[config.mk]
export PLATFORM = ihp-sg13g2
export DESIGN_NAME = soul_mover
export DESIGN_NICKNAME = d
export VERILOG_FILES = /design/src/rtl/soul_mover.sv
export SDC_FILE = /design/constraint.sdc
export NUM_CORES = 1
export LEC_CHECK = 0
export BUFFER_PORTS_ARGS = -buffer_cell sg13g2_buf_4
export CORE_MARGIN = 20
export CORE_UTILIZATION = 45
export CTS_BUF_LIST = sg13g2_buf_16
export CTS_CLUSTER_DIAMETER = 150
export CTS_CLUSTER_SIZE = 5
export DETAILED_ROUTE_END_ITERATION = 8
export HOLD_SLACK_MARGIN = 0.12
export MAX_ROUTING_LAYER = Metal4
export PLACE_DENSITY = 0.74
export RECOVER_POWER = 25
export SLEW_MARGIN = 20
export SYNTH_ARGS = -nofsm -noshare
export SYNTH_HDL_FRONTEND = slang
export SYNTH_SLANG_ARGS = --single-unit
[constraint.sdc]
create_clock -name Clk -period 2.8 [get_ports Clk]
set_input_delay 0.7 -clock Clk [delete_from_list [all_inputs] [get_ports Clk]]
set_output_delay 0.7 -clock Clk [all_outputs]
set_load 0.005 [all_outputs]
[src/rtl/soul_mover.sv]
// Player-soul controller: keyboard-driven movement clamped to the battle box,
// post-hit invincibility with blinking, and sprite hit-test / ROM addressing.
module soul_mover #(
    parameter int X_INIT        = 319,
    parameter int Y_INIT        = 317,
    parameter int X_MIN         = 251,
    parameter int X_MAX         = 390,
    parameter int Y_MIN         = 252,
    parameter int Y_MAX         = 366,
    parameter int STEP          = 1,
    parameter int SPRITE_W      = 16,
    parameter int SPRITE_H      = 16,
    parameter int ACTIVE_STATUS = 5,
    parameter int HIT_FRAMES    = 60,
    parameter int BLINK_BIT     = 2
) (
    input  logic                                  Clk,
    input  logic                                  Reset,
    input  logic                                  frame_clk,
    input  logic [3:0]                            status,
    input  logic [7:0]                            keycode0,
    input  logic [7:0]                            keycode1,
    input  logic                                  hit,
    input  logic [9:0]                            DrawX,
    input  logic [9:0]                            DrawY,
    output logic [9:0]                            PosX,
    output logic [9:0]                            PosY,
    output logic                                  is_sprite,
    output logic [$clog2(SPRITE_W*SPRITE_H)-1:0]  sprite_address,
    output logic                                  invincible
);

    localparam int XW    = $clog2(SPRITE_W);
    localparam int YW    = $clog2(SPRITE_H);
    localparam int CNT_W = ($clog2(HIT_FRAMES + 1) > BLINK_BIT + 1) ?
                           $clog2(HIT_FRAMES + 1) : BLINK_BIT + 1;

    localparam logic signed [10:0] XMIN_S = 11'(X_MIN);
    localparam logic signed [10:0] XMAX_S = 11'(X_MAX);
    localparam logic signed [10:0] YMIN_S = 11'(Y_MIN);
    localparam logic signed [10:0] YMAX_S = 11'(Y_MAX);
    localparam logic signed [10:0] STEP_S = 11'(STEP);
    localparam logic signed [10:0] W_S    = 11'(SPRITE_W);
    localparam logic signed [10:0] H_S    = 11'(SPRITE_H);
    localparam logic signed [10:0] HW_S   = 11'(SPRITE_W / 2);
    localparam logic signed [10:0] HH_S   = 11'(SPRITE_H / 2);

    typedef enum logic [1:0] {IDLE, LIVE, HURT} state_t;

    state_t             state;
    logic [CNT_W-1:0]   cnt;
    logic               f_d;
    logic               tick;

    logic               up, down, left, right;
    logic signed [10:0] pos_x_s, pos_y_s;
    logic signed [10:0] nx_s, ny_s;
    logic signed [10:0] dx, dy;
    logic               in_box;

    function automatic logic [9:0] clamp(input logic signed [10:0] v,
                                         input logic signed [10:0] lo,
                                         input logic signed [10:0] hi);
        logic signed [10:0] r;
        r = v;
        if (v < lo)
            r = lo;
        else if (v > hi)
            r = hi;
        return r[9:0];
    endfunction

    // Direction is the OR of both keycodes; opposing keys cancel per axis.
    always_comb begin
        up    = (keycode0 == 8'd26) || (keycode1 == 8'd26);
        left  = (keycode0 == 8'd4)  || (keycode1 == 8'd4);
        down  = (keycode0 == 8'd22) || (keycode1 == 8'd22);
        right = (keycode0 == 8'd7)  || (keycode1 == 8'd7);

        pos_x_s = signed'({1'b0, PosX});
        pos_y_s = signed'({1'b0, PosY});
        nx_s    = pos_x_s;
        ny_s    = pos_y_s;
        if (right && !left)
            nx_s = pos_x_s + STEP_S;
        else if (left && !right)
            nx_s = pos_x_s - STEP_S;
        if (down && !up)
            ny_s = pos_y_s + STEP_S;
        else if (up && !down)
            ny_s = pos_y_s - STEP_S;
    end

    always_ff @(posedge Clk) begin
        if (Reset) begin
            f_d   <= 1'b0;
            tick  <= 1'b0;
            state <= IDLE;
            cnt   <= '0;
            PosX  <= 10'(X_INIT);
            PosY  <= 10'(Y_INIT);
        end else begin
            f_d  <= frame_clk;
            tick <= frame_clk & ~f_d;
            if (status != 4'(ACTIVE_STATUS)) begin
                state <= IDLE;
                cnt   <= '0;
                PosX  <= 10'(X_INIT);
                PosY  <= 10'(Y_INIT);
            end else begin
                if (state != IDLE && tick) begin
                    PosX <= clamp(nx_s, XMIN_S, XMAX_S);
                    PosY <= clamp(ny_s, YMIN_S, YMAX_S);
                end
                case (state)
                    IDLE: state <= LIVE;
                    LIVE: begin
                        // A hit on a tick cycle loads the full window without decrementing.
                        if (hit) begin
                            state <= HURT;
                            cnt   <= CNT_W'(HIT_FRAMES);
                        end
                    end
                    HURT: begin
                        if (tick) begin
                            cnt <= cnt - 1'b1;
                            if (cnt == CNT_W'(1))
                                state <= LIVE;
                        end
                    end
                    default: state <= IDLE;
                endcase
            end
        end
    end

    // Sprite-local coordinates; negative or oversized values fall outside the box.
    always_comb begin
        dx     = signed'({1'b0, DrawX}) - signed'({1'b0, PosX}) + HW_S;
        dy     = signed'({1'b0, DrawY}) - signed'({1'b0, PosY}) + HH_S;
        in_box = (dx >= 0) && (dx < W_S) && (dy >= 0) && (dy < H_S);
    end

    assign is_sprite      = in_box && (state != IDLE) && !((state == HURT) && cnt[BLINK_BIT]);
    assign sprite_address = in_box ? {dy[YW-1:0], dx[XW-1:0]} : '0;
    assign invincible     = (state == HURT);

endmodule

Yosys cells after proc, flatten, opt, wreduce, memory -nomap -nowiden. Cells that the tools add are included.

Bits in registers: 30. Input port bits: 44. Output and inout bits: 30. Word-level logic and storage cells: 82.

Bitwise gates (word level): 2. Magnitude comparators: 8. $add $sub $neg: 9. Reduce and logical (&&, ||, !) cells: 26. Muxes and demuxes: 16. Equal/unequal tests: 15.

Operators with widths (count): 11-bit 2-to-1 mux (4); 10-bit 2-to-1 mux (4); 8-bit by 3-bit == test with 1-bit output (second input constant) (4); 8-bit by 5-bit == test with 1-bit output (second input constant) (4); 10-bit by 1-bit adder with 11-bit output (second input constant) (2); 11-bit by 5-bit adder with 11-bit output (second input constant) (2); 11-bit by 1-bit >= comparator with 1-bit output (second input constant) (2); 11-bit by 10-bit greater-than comparator with 1-bit output (second input constant) (2); 11-bit by 6-bit less-than comparator with 1-bit output (second input constant) (2); 11-bit by 9-bit less-than comparator with 1-bit output (second input constant) (2); 10-bit by 1-bit subtractor with 11-bit output (second input constant) (2); 10-bit by 10-bit subtractor with 11-bit output (2); 6-bit 2-to-1 mux (2); 6-bit one-hot mux with 2 select lines (1); 1-bit logical AND (11); 8-bit 2-to-1 mux (1); 6-bit by 1-bit == test with 1-bit output (second input constant) (1); 2-bit 2-to-1 mux (3); 2-bit one-hot mux with 3 select lines (1); 3-bit AND reduction (2); 6-bit by 1-bit subtractor with 6-bit output (second input constant) (1); 1-bit zero test (5); 1-bit logical OR (4); 2-bit by 1-bit != test with 1-bit output (second input constant) (2); other kinds (9) (10).

Logic depth before layout (Yosys ltp). Gate-level depths: netlist (run 1).

Depth after elaboration: 9. Depth in mapped cells: 15. Gate-level depth less buffers: 10.

Least setup slack after synthesis (run 1). OpenSTA, ideal clock, no wires.

Path type: input to output. Start point: in DrawX[2]. End point: out is_sprite. Setup slack: -0.077 ns. Arrival time: 2.177 ns. Stages on the path: 12. Data required time: 2.100 ns. Buffers on the path: 2. Cells stage by stage: buf_2 nand2_1 a221oi_1 o21ai_1 a221oi_1 a221oi_1 xnor2_1 a22oi_1 or4_1 a221oi_1 buf_2 nor2b_1.

Cells in the longest elaborated chain, start to end: 8. Elaborated cells on any way between the ends: 9. Those cells by class: add/sub (2); order compare (2); reduce/logical (5).

Ends and longest elaborated chain: from (decl) (RTL line 24) `input logic [9:0] DrawX,`; 10-bit by 10-bit subtractor with 11-bit output (*) (RTL line 139) `dx = signed'({1'b0, DrawX}) - signed'({1'b0, PosX}) + HW_S;`; 11-bit by 5-bit adder with 11-bit output (*) (RTL line 139); 11-bit by 1-bit >= comparator with 1-bit output or 11-bit by 6-bit less-than comparator with 1-bit output (tied branches) (RTL line 141) `in_box = (dx >= 0) && (dx < W_S) && (dy >= 0) && (dy < H_S);`; 1-bit logical AND (*) (3 in a row) (RTL line 141); 1-bit logical AND (*) (2 in a row) (RTL line 144) `assign is_sprite = in_box && (state != IDLE) && !((state == HURT) && cnt[BLINK_BIT]);`; to (decl) (RTL line 28) `output logic is_sprite,`.

Every way passes the cells marked *; elsewhere a longest branch is shown, timed or not.

Worst setup path after layout (run 1).
Start point: in DrawY[0]. End point: out sprite_address[5].

Cells in the longest elaborated chain, start to end: 6. Elaborated cells on any way between the ends: 7. Those cells by class: add/sub (2); order compare (2); mux (1); reduce/logical (2).

Ends and longest elaborated chain: from (decl) (RTL line 25) `input logic [9:0] DrawY,`; 10-bit by 10-bit subtractor with 11-bit output (*) (RTL line 140) `dy = signed'({1'b0, DrawY}) - signed'({1'b0, PosY}) + HH_S;`; 11-bit by 5-bit adder with 11-bit output (*) (RTL line 140); 11-bit by 1-bit >= comparator with 1-bit output (RTL line 141); 1-bit logical AND (2 in a row) (RTL line 141); 8-bit 2-to-1 mux (*) (RTL line 145) `assign sprite_address = in_box ? {dy[YW-1:0], dx[XW-1:0]} : '0;`; to (decl) (RTL line 29) `output logic [$clog2(SPRITE_W*SPRITE_H)-1:0] sprite_address,`.

Marked as above.

==> summary.txt, run 1 <==
Outcome
  • Status: complete, but fails checks
  • Failing checks: setup timing

Power and ir drop
  • PD cells: 111 nW/um2
  • Pleak: 463 nW
  • Maximum vdd drop: 1.67 mV

Timing
  • Pins over their fanout limit: 0
  • Pins Over Slew Limit: 0
  • Final hold vios: 0
  • Final setup violation count: 9
  • Clk_skew: 1.13 ps
  • Fmax: 307 MHz
  • Worst-Margin Slew: 359 ps
  • Relative slew slack: 85.7%
  • Hold_ws: 229 ps
  • Final Critical Period: 3260 ps
  • RSZ-0062 raised after global routing: yes
  • Final worst slack: -458 ps
  • Fin crit share: 116%

Logic synthesis
  • Post-synthesis sequential area ratio: 18.0%
  • Cell Area, Synth: 7610 um2
  • Cell count after synthesis: 653
  • Mean Syn Cell Area: 11.7 um2
  • Simple-Gate Fraction of Synth Area: 43.7%
  • Top cells by area, synth: dfrbpq_1 18%, nor2_1 5.8%, xnor2_1 5.5%, a221oi_1 5.1%, o21ai_1 5.1%
  • Synth Flop Type: dfrbpq_1
  • Synth area leader: dfrbpq_1
  • Most common cell in the netlist: nor2_1
  • Post-synthesis mux area share: 1.91%
  • Post-synth cell types: 40
  • Compound-Gate Fraction of Synth Area: 19.3%
  • Xor/xnor cell area share of the yosys netlist: 7.44%
  • Largest family of logic cells by synthesized area: simple AND/OR/NAND/NOR gates
  • Yosys top cell area share: 18.0%
  • Top cells by instance count after synthesis: 61 x nor2_1, 43 x nand2_1, 43 x o21ai_1, 39 x and2_1, 39 x nor3_1
  • Yosys Warn Count: 1
  • Synth Register Bits: 28

Final layout
  • Total Nets Final: 868
  • FILL cells: 920
  • Register area: 1370 um2
  • Antenna Cells: 0
  • Area growth from synthesis to layout: 25.4%
  • Share of layout cells above drive strength 1: 12.4%
  • Area of the multi-input gates: 5570 um2

Floorplan
  • Core area: 16200 um2
  • Die height: 170 um
  • Die area: 28900 um2
  • Die Wd: 170 um
  • N_taps: 0
  • Top Ports: 74
  • Starting density of the core: 47.1%
  • FP Rows: 33

Global routing
  • Total GRT Usage: 12.1%
  • Initial antenna violation count: 0
  • Total grt overflow: 0
  • First-pass GRT wire length: 30400 um
  • Largest net degree at the start of global routing: 9
  • Vias in the first global route: 4984

Placement
  • Number of port buffers: 71
  • Gpl congestion: 0.626
  • DP Worst Slack: -443 ps
  • Post-DP HPWL: 15500 um

Worst setup path
  • Reg-to-reg setup timing slack: 690 ps
  • Worst r2r dst: PosY[5]$_SDFFE_PP1P_
  • Critical Path End Type: output pin
  • Critical Path AT: 2560 ps
  • R2r worst-path depth: 12
  • Crit-path slowest cell: a221oi_1
  • Critical path's largest stage delay: 320 ps
  • Critical path startpoint category: input port
  • Worst Path Max Fanout: 7
  • Crit Path Class: in2out
  • Setup crit end: sprite_address[5]
  • WP data required: 2100 ps
  • Setup crit start: DrawY[0]
  • CP Cell Sequence: buf_4 -> nor2b_2 -> a221oi_1 -> buf_2 -> o21ai_1 -> o21ai_1 -> or2_1 -> nand4_1 -> xor2_1 -> or4_1 -> a221oi_1 -> buf_4 -> and2_1 -> buf_8
  • Worst reg2reg path startpoint: PosY[0]$_SDFFE_PP1P_

Clock network
  • Inserted Clock Buffers: 5
  • Clock transition at path regs: 20 ps
  • Hold_buf cts: 0
  • Clk sinks: 28
  • CTS root buf: buf_16
  • TritonCTS clock tree: done
  • H-tree Lvls: 2
  • Clock latency on the worst-skew pair: 140 ps
  • Clock buffer depth: 2

Route
  • Post-route antenna net violation count: 0
  • Via count: 5244
  • Total wire length: 19000 um
  • First-pass detailed-route iteration total: 5
  • Via density: 6.38
  • DRT iter0 DRCs: 391
  • # DRC: 0
  • WL/cell: 23.1 um

Flow run
  • Max_cap viols: 0

Hold path
  • Hold WC Path Type: reg2reg
[where the power goes]
group,switching (mW),internal [mW]
clock,0.119,0.260
sequential,0.000667,0.517
combinational,0.0820,0.0809
[state kept, by name, indices dropped and copies added (netlist names)]
name / cells
state: 2
cnt: 6
f_d: 1
PosX: 9
tick: 1
PosY: 9
[cells in the final DEF (no fill, tap or decap), types with 7 or more instances in the layout]
cell type,count
nand4_1,25
nor2b_1,19
a22oi_1,16
nand2_1,43
buf_2,7
or2_1,7
dfrbpq_1,28
tiehi,28
xnor2_1,29
a21o_1,10
and3_1,11
a21oi_1,33
mux2_1,8
or3_1,7
xor2_1,10
inv_1,29
dlygate4sd2_1,8
and2_1,39
nor4_1,14
a221oi_1,27
o21ai_1,43
buf_4,58
and4_1,8
buf_1,114
nand3_1,32
nand2b_1,21
nor3_1,36
nor2_1,61
[cell type report]
| class | count | area share (%) |
|---|---|---|
| multi-input combinational | 536 | 58.4 |
| sequential | 28 | 14.4 |
| inverter | 31 | 1.81 |
| tie | 30 | 2.28 |
| clock buffer | 5 | 2.38 |
| timing repair buffer | 192 | 20.8 |
[cell families (layout without fill, tap and decap cells)]
family	Yosys count	after routing
other	2	30
muxes	8	8
DFF	28	28
buffers and inverters	87	228
AOI/OAI and AO/OA	136	136
xor gates and xnor gates	39	39
and+or+nand+nor	353	353
[worst max-delay path: cells and delay by family]
family          cells  cell delay [ps]
compound gates      4              650
simple gates        5              560
xor+xnor            1              120
buf+inv             4              520
[stage by stage]
stage	TNS (ps)	cells	util (%)	cell area, um2	total power, mW
2_1_floorplan	-5.81	681	-	7860	0.613
3_3_place_gp	-3410	808	56.7	9160	0.671
3_5_place_dp	-3840	808	56.7	9160	0.676
4_1_cts	-3680	817	58.5	9450	1.06
5_1_grt	-5150	822	59.1	9550	1.10
6_report	-3930	822	59.1	9550	1.06
[repair_timing]
action / in CTS / in global routing
setup endpoints to repair: 9 / 9
setup buffers: 4 / 5
pin swaps: 9 / 12
gates resized for setup: 5 / 8
[worst min path at each step]
| stage | from | end | cells after the start |
|---|---|---|---|
| 3_3_place_gp | f_d$_SDFF_PP0_ | tick$_SDFF_PP0_ | 1 |
| 2_1_floorplan | f_d$_SDFF_PP0_ | tick$_SDFF_PP0_ | 1 |
| 5_1_grt | f_d$_SDFF_PP0_ | tick$_SDFF_PP0_ | 1 |
| 6_report | f_d$_SDFF_PP0_ | tick$_SDFF_PP0_ | 1 |
| 3_5_place_dp | f_d$_SDFF_PP0_ | tick$_SDFF_PP0_ | 1 |
| 4_1_cts | f_d$_SDFF_PP0_ | tick$_SDFF_PP0_ | 1 |
[metal layers]
| metal | routed length (um) | GRT usage [%] |
|---|---|---|
| Metal5 | 0 | - |
| Metal4 | 1130 | 0.127 |
| Metal3 | 7810 | 12.7 |
| Metal2 | 10000 | 23.5 |
(Power assumes the default switching activity.)
==> run 2: changes to the inputs <==
MAX_ROUTING_LAYER = not set   (was Metal4)
==> summary.txt, run 2 (synthesis gave the netlist of run 1 again) <==
Outcome
  • Status: complete, but fails checks
  • Failing checks: setup timing

Floorplan
  • Starting density of the core: 47.1%
  • N_taps: 0
  • Die height: 170 um
  • FP Rows: 33
  • Top Ports: 74
  • Die area: 28900 um2
  • Die Wd: 170 um
  • Core area: 16200 um2

Route
  • Total wire length: 19000 um
  • DRT iter0 DRCs: 449
  • WL/cell: 23.1 um
  • Post-route antenna net violation count: 0
  • Via density: 6.43
  • Via count: 5276
  • # DRC: 0
  • First-pass detailed-route iteration total: 5

Worst setup path
  • Critical Path AT: 2560 ps
  • Critical path startpoint category: input port
  • Crit-path slowest cell: a221oi_1
  • Critical Path End Type: output pin
  • Critical path's largest stage delay: 320 ps
  • Crit Path Class: in2out
  • Family with the most delay on the worst path: compound AO/OA/AOI/OAI gates
  • CP Cell Sequence: buf_4 -> nor2b_2 -> a221oi_1 -> buf_2 -> o21ai_1 -> o21ai_1 -> or2_1 -> nand4_1 -> xor2_1 -> or4_1 -> a221oi_1 -> buf_4 -> and2_1 -> buf_8
  • Worst Path Max Fanout: 7
  • WP buf/inv: 4
  • WP data required: 2100 ps

Clock network
  • Clock latency on the worst-skew pair: 140 ps
  • Clock transition at path regs: 20 ps
  • TritonCTS clock tree: done
  • Clk sinks: 28
  • Clock buffer depth: 2
  • H-tree Lvls: 2
  • CTS root buf: buf_16
  • Inserted Clock Buffers: 5

Hold path
  • Hold WC Path Type: reg2reg

Global routing
  • Initial antenna violation count: 0
  • Metal2 Usage GRT: 23.4%
  • Total grt overflow: 0
  • Busiest grt layer: Metal2
  • Vias in the first global route: 4954
  • GR Layer Usage Metal4: 0.127%
  • Total GRT Usage: 8.72%
  • Metal3 Use GR: 12.7%
  • Largest net degree at the start of global routing: 9
  • First-pass GRT wire length: 30400 um

Timing
  • Fmax: 307 MHz
  • Final hold vios: 0
  • Worst-Margin Slew: 354 ps
  • Final Critical Period: 3260 ps
  • Pins over their fanout limit: 0
  • Final setup violation count: 9
  • Setup TNS: -3930 ps
  • Final worst slack: -459 ps
  • Clk_skew: 0.824 ps
  • Pins Over Slew Limit: 0
  • Relative slew slack: 85.9%
  • RSZ-0062 raised after global routing: yes
  • Fin crit share: 116%

Power and ir drop
  • Cell-internal power: 0.858 mW
  • Comb pwr share: 15.3%
  • Switching power: 0.201 mW
  • Pleak: 463 nW
  • Clock share of power: 35.8%
  • PD cells: 111 nW/um2
  • Maximum vdd drop: 1.67 mV
  • Switching Fraction: 19.0%
  • Flop pwr share: 48.9%

Placement
  • DP Worst Slack: -443 ps
  • Number of port buffers: 71
  • Gpl congestion: 0.506
  • Post-DP HPWL: 15500 um

Final layout
  • Commonest non-fill, non-tap cell in the layout: buf_1
  • Commonest non-fill, non-tap cells in the layout: 113 x buf_1, 61 x nor2_1, 58 x buf_4, 43 x nand2_1, 43 x o21ai_1
  • Antenna Cells: 0
  • Total Nets Final: 867
  • Area growth from synthesis to layout: 25.3%
  • Biggest regs: PosX: 9 flops, PosY: 9 flops, cnt: 6 flops
  • Share of layout cells above drive strength 1: 12.4%

Flow run
  • Max_cap viols: 0
-- run 2: cell types whose count changed in the layout (fill, tap and decap cells not counted), sizes merged --
cell / change
buf: -1
-- run 2: final timing paths --
| path | from | to | slack, ps | cells after the start |
|---|---|---|---|---|
| worst min register to register | f_d$_SDFF_PP0_ | tick$_SDFF_PP0_ | 230 | 1 |
| worst max-delay path | DrawY[0] | sprite_address[5] | -460 | 14 |
| worst min-delay path | f_d$_SDFF_PP0_ | tick$_SDFF_PP0_ | 230 | 1 |
| worst max register to register | PosX[1]$_SDFFE_PP1P_ | PosX[4]$_SDFFE_PP1P_ | 710 | 11 |
-- run 2: layer usage --
metal | wire, um | up-vias
Metal5 | 0 | -
Metal4 | 1170 | 0
Metal3 | 7880 | 245
Metal2 | 9950 | 2381
Metal1 | - | 2650
-- run 2: worst register-to-register path: cells and delay by family, from the launching register on --
kind	cells	stage delay (ps)
DFF	1	220
buffers and inverters	4	610
and+or+nand+nor	3	570
AOI/OAI and AO/OA	4	580
-- run 2: what timing repair did --
item / CTS / global route
pin swaps: 9 / 12
hold buffers: 0 / 0
gates resized for setup: 5 / 8
setup endpoints to repair: 9 / 9
setup buffers: 4 / 4
-- run 2: cell type report --
type	count	area, um2
Inverter	31	172
Tie cell	30	218
Clock buffer	5	227
Fill cell	920	6620
Timing Repair Buffer	191	1980
Multi-Input combinational cell	536	5570
Sequential cell	28	1370
-- run 2: power by group through the flow --
stage,Combinational [mW],Sequential (mW),Clock (mW)
2_1_floorplan,0.0921,0.521,0
3_3_place_gp,0.150,0.521,0
3_5_place_dp,0.155,0.521,0
4_1_cts,0.158,0.517,0.389
5_1_grt,0.178,0.517,0.405
6_report,0.162,0.517,0.379
-- run 2: through the flow --
| stage | hold slack (ps) | total power, mW | utilization, % | instances | cell area, um2 |
|---|---|---|---|---|---|
| floorplan | 214 | 0.613 | - | 681 | 7860 |
| global placement | 221 | 0.671 | 56.7 | 808 | 9160 |
| detailed placement | 224 | 0.676 | 56.7 | 808 | 9160 |
| CTS | 231 | 1.06 | 58.5 | 817 | 9450 |
| global route | 240 | 1.10 | 59.0 | 821 | 9540 |
| finish | 229 | 1.06 | 59.0 | 821 | 9540 |
==> run 3: changes to the inputs <==
PLACE_DENSITY = 0.64   (was 0.74)
==> summary.txt, run 3 (synthesis gave the netlist of run 1 again) <==
Clock network
  • Clock latency on the worst-skew pair: 140 ps
  • Clock buffer depth: 2
  • TritonCTS clock tree: done
  • Clk sinks: 28
  • Clock transition at path regs: 20 ps
  • H-tree Lvls: 2
  • Inserted Clock Buffers: 5
  • CTS root buf: buf_16

Floorplan
  • FP Rows: 33
  • Die area: 28900 um2
  • Starting density of the core: 47.1%
  • Die height: 170 um
  • Top Ports: 74
  • Die Wd: 170 um
  • N_taps: 0
  • Core area: 16200 um2

Power and ir drop
  • Maximum vdd drop: 2.35 mV
  • Clock share of power: 36.0%
  • Flop pwr share: 48.8%
  • Cell-internal power: 0.858 mW
  • Switching Fraction: 19.1%
  • PD cells: 110 nW/um2
  • Design Power: 1.06 mW
  • Comb pwr share: 15.2%
  • Switching power: 0.202 mW
  • Pleak: 455 nW

Route
  • Wl on Metal2: 10200 um
  • # DRC: 0
  • First-pass detailed-route iteration total: 4
  • Via count: 5216
  • Via density: 6.28
  • Post-route antenna net violation count: 0
  • Metal4 Wirelength: 856 um
  • Max layer used: Metal4
  • Total wire length: 19200 um
  • WL/cell: 23.1 um
  • Metal3 Wirelength: 8110 um
  • DRT iter0 DRCs: 348

Flow run
  • Max_cap viols: 0

Final layout
  • Antenna Cells: 0
  • Share of layout cells above drive strength 1: 12.5%
  • FILL cells: 937
  • Commonest non-fill, non-tap cells in the layout: 120 x buf_1, 61 x nor2_1, 56 x buf_4, 43 x nand2_1, 43 x o21ai_1
  • Area of the multi-input gates: 5560 um2
  • Commonest non-fill, non-tap cell in the layout: buf_1
  • Biggest regs: PosX: 9 flops, PosY: 9 flops, cnt: 6 flops
  • Total Nets Final: 876
  • Register area: 1370 um2
  • Final non-filler cell total: 830
  • Fin util: 59.5%
  • Area growth from synthesis to layout: 26.4%

Global routing
  • Total grt overflow: 0
  • Vias in the first global route: 4909
  • First-pass GRT wire length: 30200 um
  • Total GRT Usage: 8.77%
  • Initial antenna violation count: 0
  • Largest net degree at the start of global routing: 9

Placement
  • Gpl congestion: 0.504
  • Post-DP HPWL: 15900 um
  • Number of port buffers: 71
  • Placed cell count: 811

Timing
  • Final Critical Period: 3220 ps
  • Clk_skew: 1.80 ps
  • Final setup violation count: 9
  • Final worst slack: -425 ps
  • Fin crit share: 115%
  • Pins over their fanout limit: 0
  • Pins Over Slew Limit: 0
  • RSZ-0062 raised after global routing: yes
  • Worst-Margin Slew: 361 ps
  • Relative slew slack: 85.6%
  • Setup TNS: -3590 ps
  • Final hold vios: 0
  • Fmax: 310 MHz

Worst setup path
  • Critical path's largest stage delay: 320 ps
  • Worst reg2reg path startpoint: PosX[1]$_SDFFE_PP1P_
  • Worst Path Max Fanout: 5
  • Crit-path slowest cell: a221oi_1
  • Critical Path End Type: output pin
  • WP data required: 2100 ps
  • CP Cell Sequence: buf_4 -> nor2b_2 -> a221oi_1 -> o21ai_1 -> a221oi_1 -> buf_1 -> o21ai_1 -> nand3_1 -> buf_1 -> mux2_1 -> nor2_1 -> a221oi_1 -> buf_2 -> nor2b_2 -> buf_8
  • Cell mode on critical path: a221oi_1
  • Crit Path Class: in2out
  • Setup crit start: DrawY[0]
  • Critical path startpoint category: input port
  • Critical Path AT: 2520 ps

Hold path
  • Hold WC Path Type: reg2reg
  • Hold path startpoint: f_d$_SDFF_PP0_

Outcome
  • Status: complete, but fails checks
  • Failing checks: setup timing
## run 3: cell count changes in the layout (fill, tap and decap cells not counted), moves of 2 or more
| cell | previous run | this run |
|---|---|---|
| buf_8 | 4 | 6 |
| and2_2 | 0 | 4 |
| a21oi_2 | 6 | 4 |
| buf_1 | 113 | 120 |
| buf_4 | 58 | 56 |
| a21oi_1 | 33 | 35 |
| and2_1 | 39 | 35 |
## run 3: path summary, 6_finish.rpt
check / endpoint / slack (ps) / depth (start not counted)
max: is_sprite / -420 / 15
min: tick$_SDFF_PP0_ / 230 / 1
max reg2reg: PosX[5]$_SDFFE_PP1P_ / 680 / 11
min reg2reg: tick$_SDFF_PP0_ / 230 / 1
## run 3: critical path, delay by kind of cell
| family | cells | cell delay, ps |
|---|---|---|
| mux | 1 | 100 |
| buf+inv | 5 | 540 |
| compound gates | 5 | 900 |
| simple gates | 4 | 290 |
## run 3: cell type report
class / instances / share of cell area, %
repair buffers: 200 / 21.5
tie cells: 30 / 2.26
flip-flops and latches: 28 / 14.3
multi-input cells: 536 / 57.8
clock buffers: 5 / 2.36
inverters: 31 / 1.79
## run 3: repair_timing
action	CTS	global route
resized for setup	10	4
setup buffers	4	10
pin swaps	10	12
endpoints found under the hold margin	0	0
endpoints found under the setup margin	9	10
hold buffers	0	0
## run 3: metrics by stage
step | setup WS, ps | area (um2) | hold WS [ps]
floorplan | -5.81 | 7860 | 214
global placement | -390 | 9180 | 219
detailed placement | -450 | 9180 | 230
CTS | -434 | 9520 | 237
global route | -576 | 9620 | 251
finish | -425 | 9620 | 233
## run 3: metal layers
metal,up-vias,global-route usage (%)
Metal5,-,0
Metal4,0,0.143
Metal3,192,13.2
Metal2,2358,22.9
Metal1,2666,-
## run 3: power groups by stage
stage | combinational (mW) | sequential, mW | clock (mW)
final | 0.161 | 0.517 | 0.381
after global routing | 0.176 | 0.517 | 0.406
after CTS | 0.158 | 0.517 | 0.390
after detailed placement | 0.154 | 0.521 | 0
after global placement | 0.151 | 0.521 | 0
after floorplan | 0.0921 | 0.521 | 0
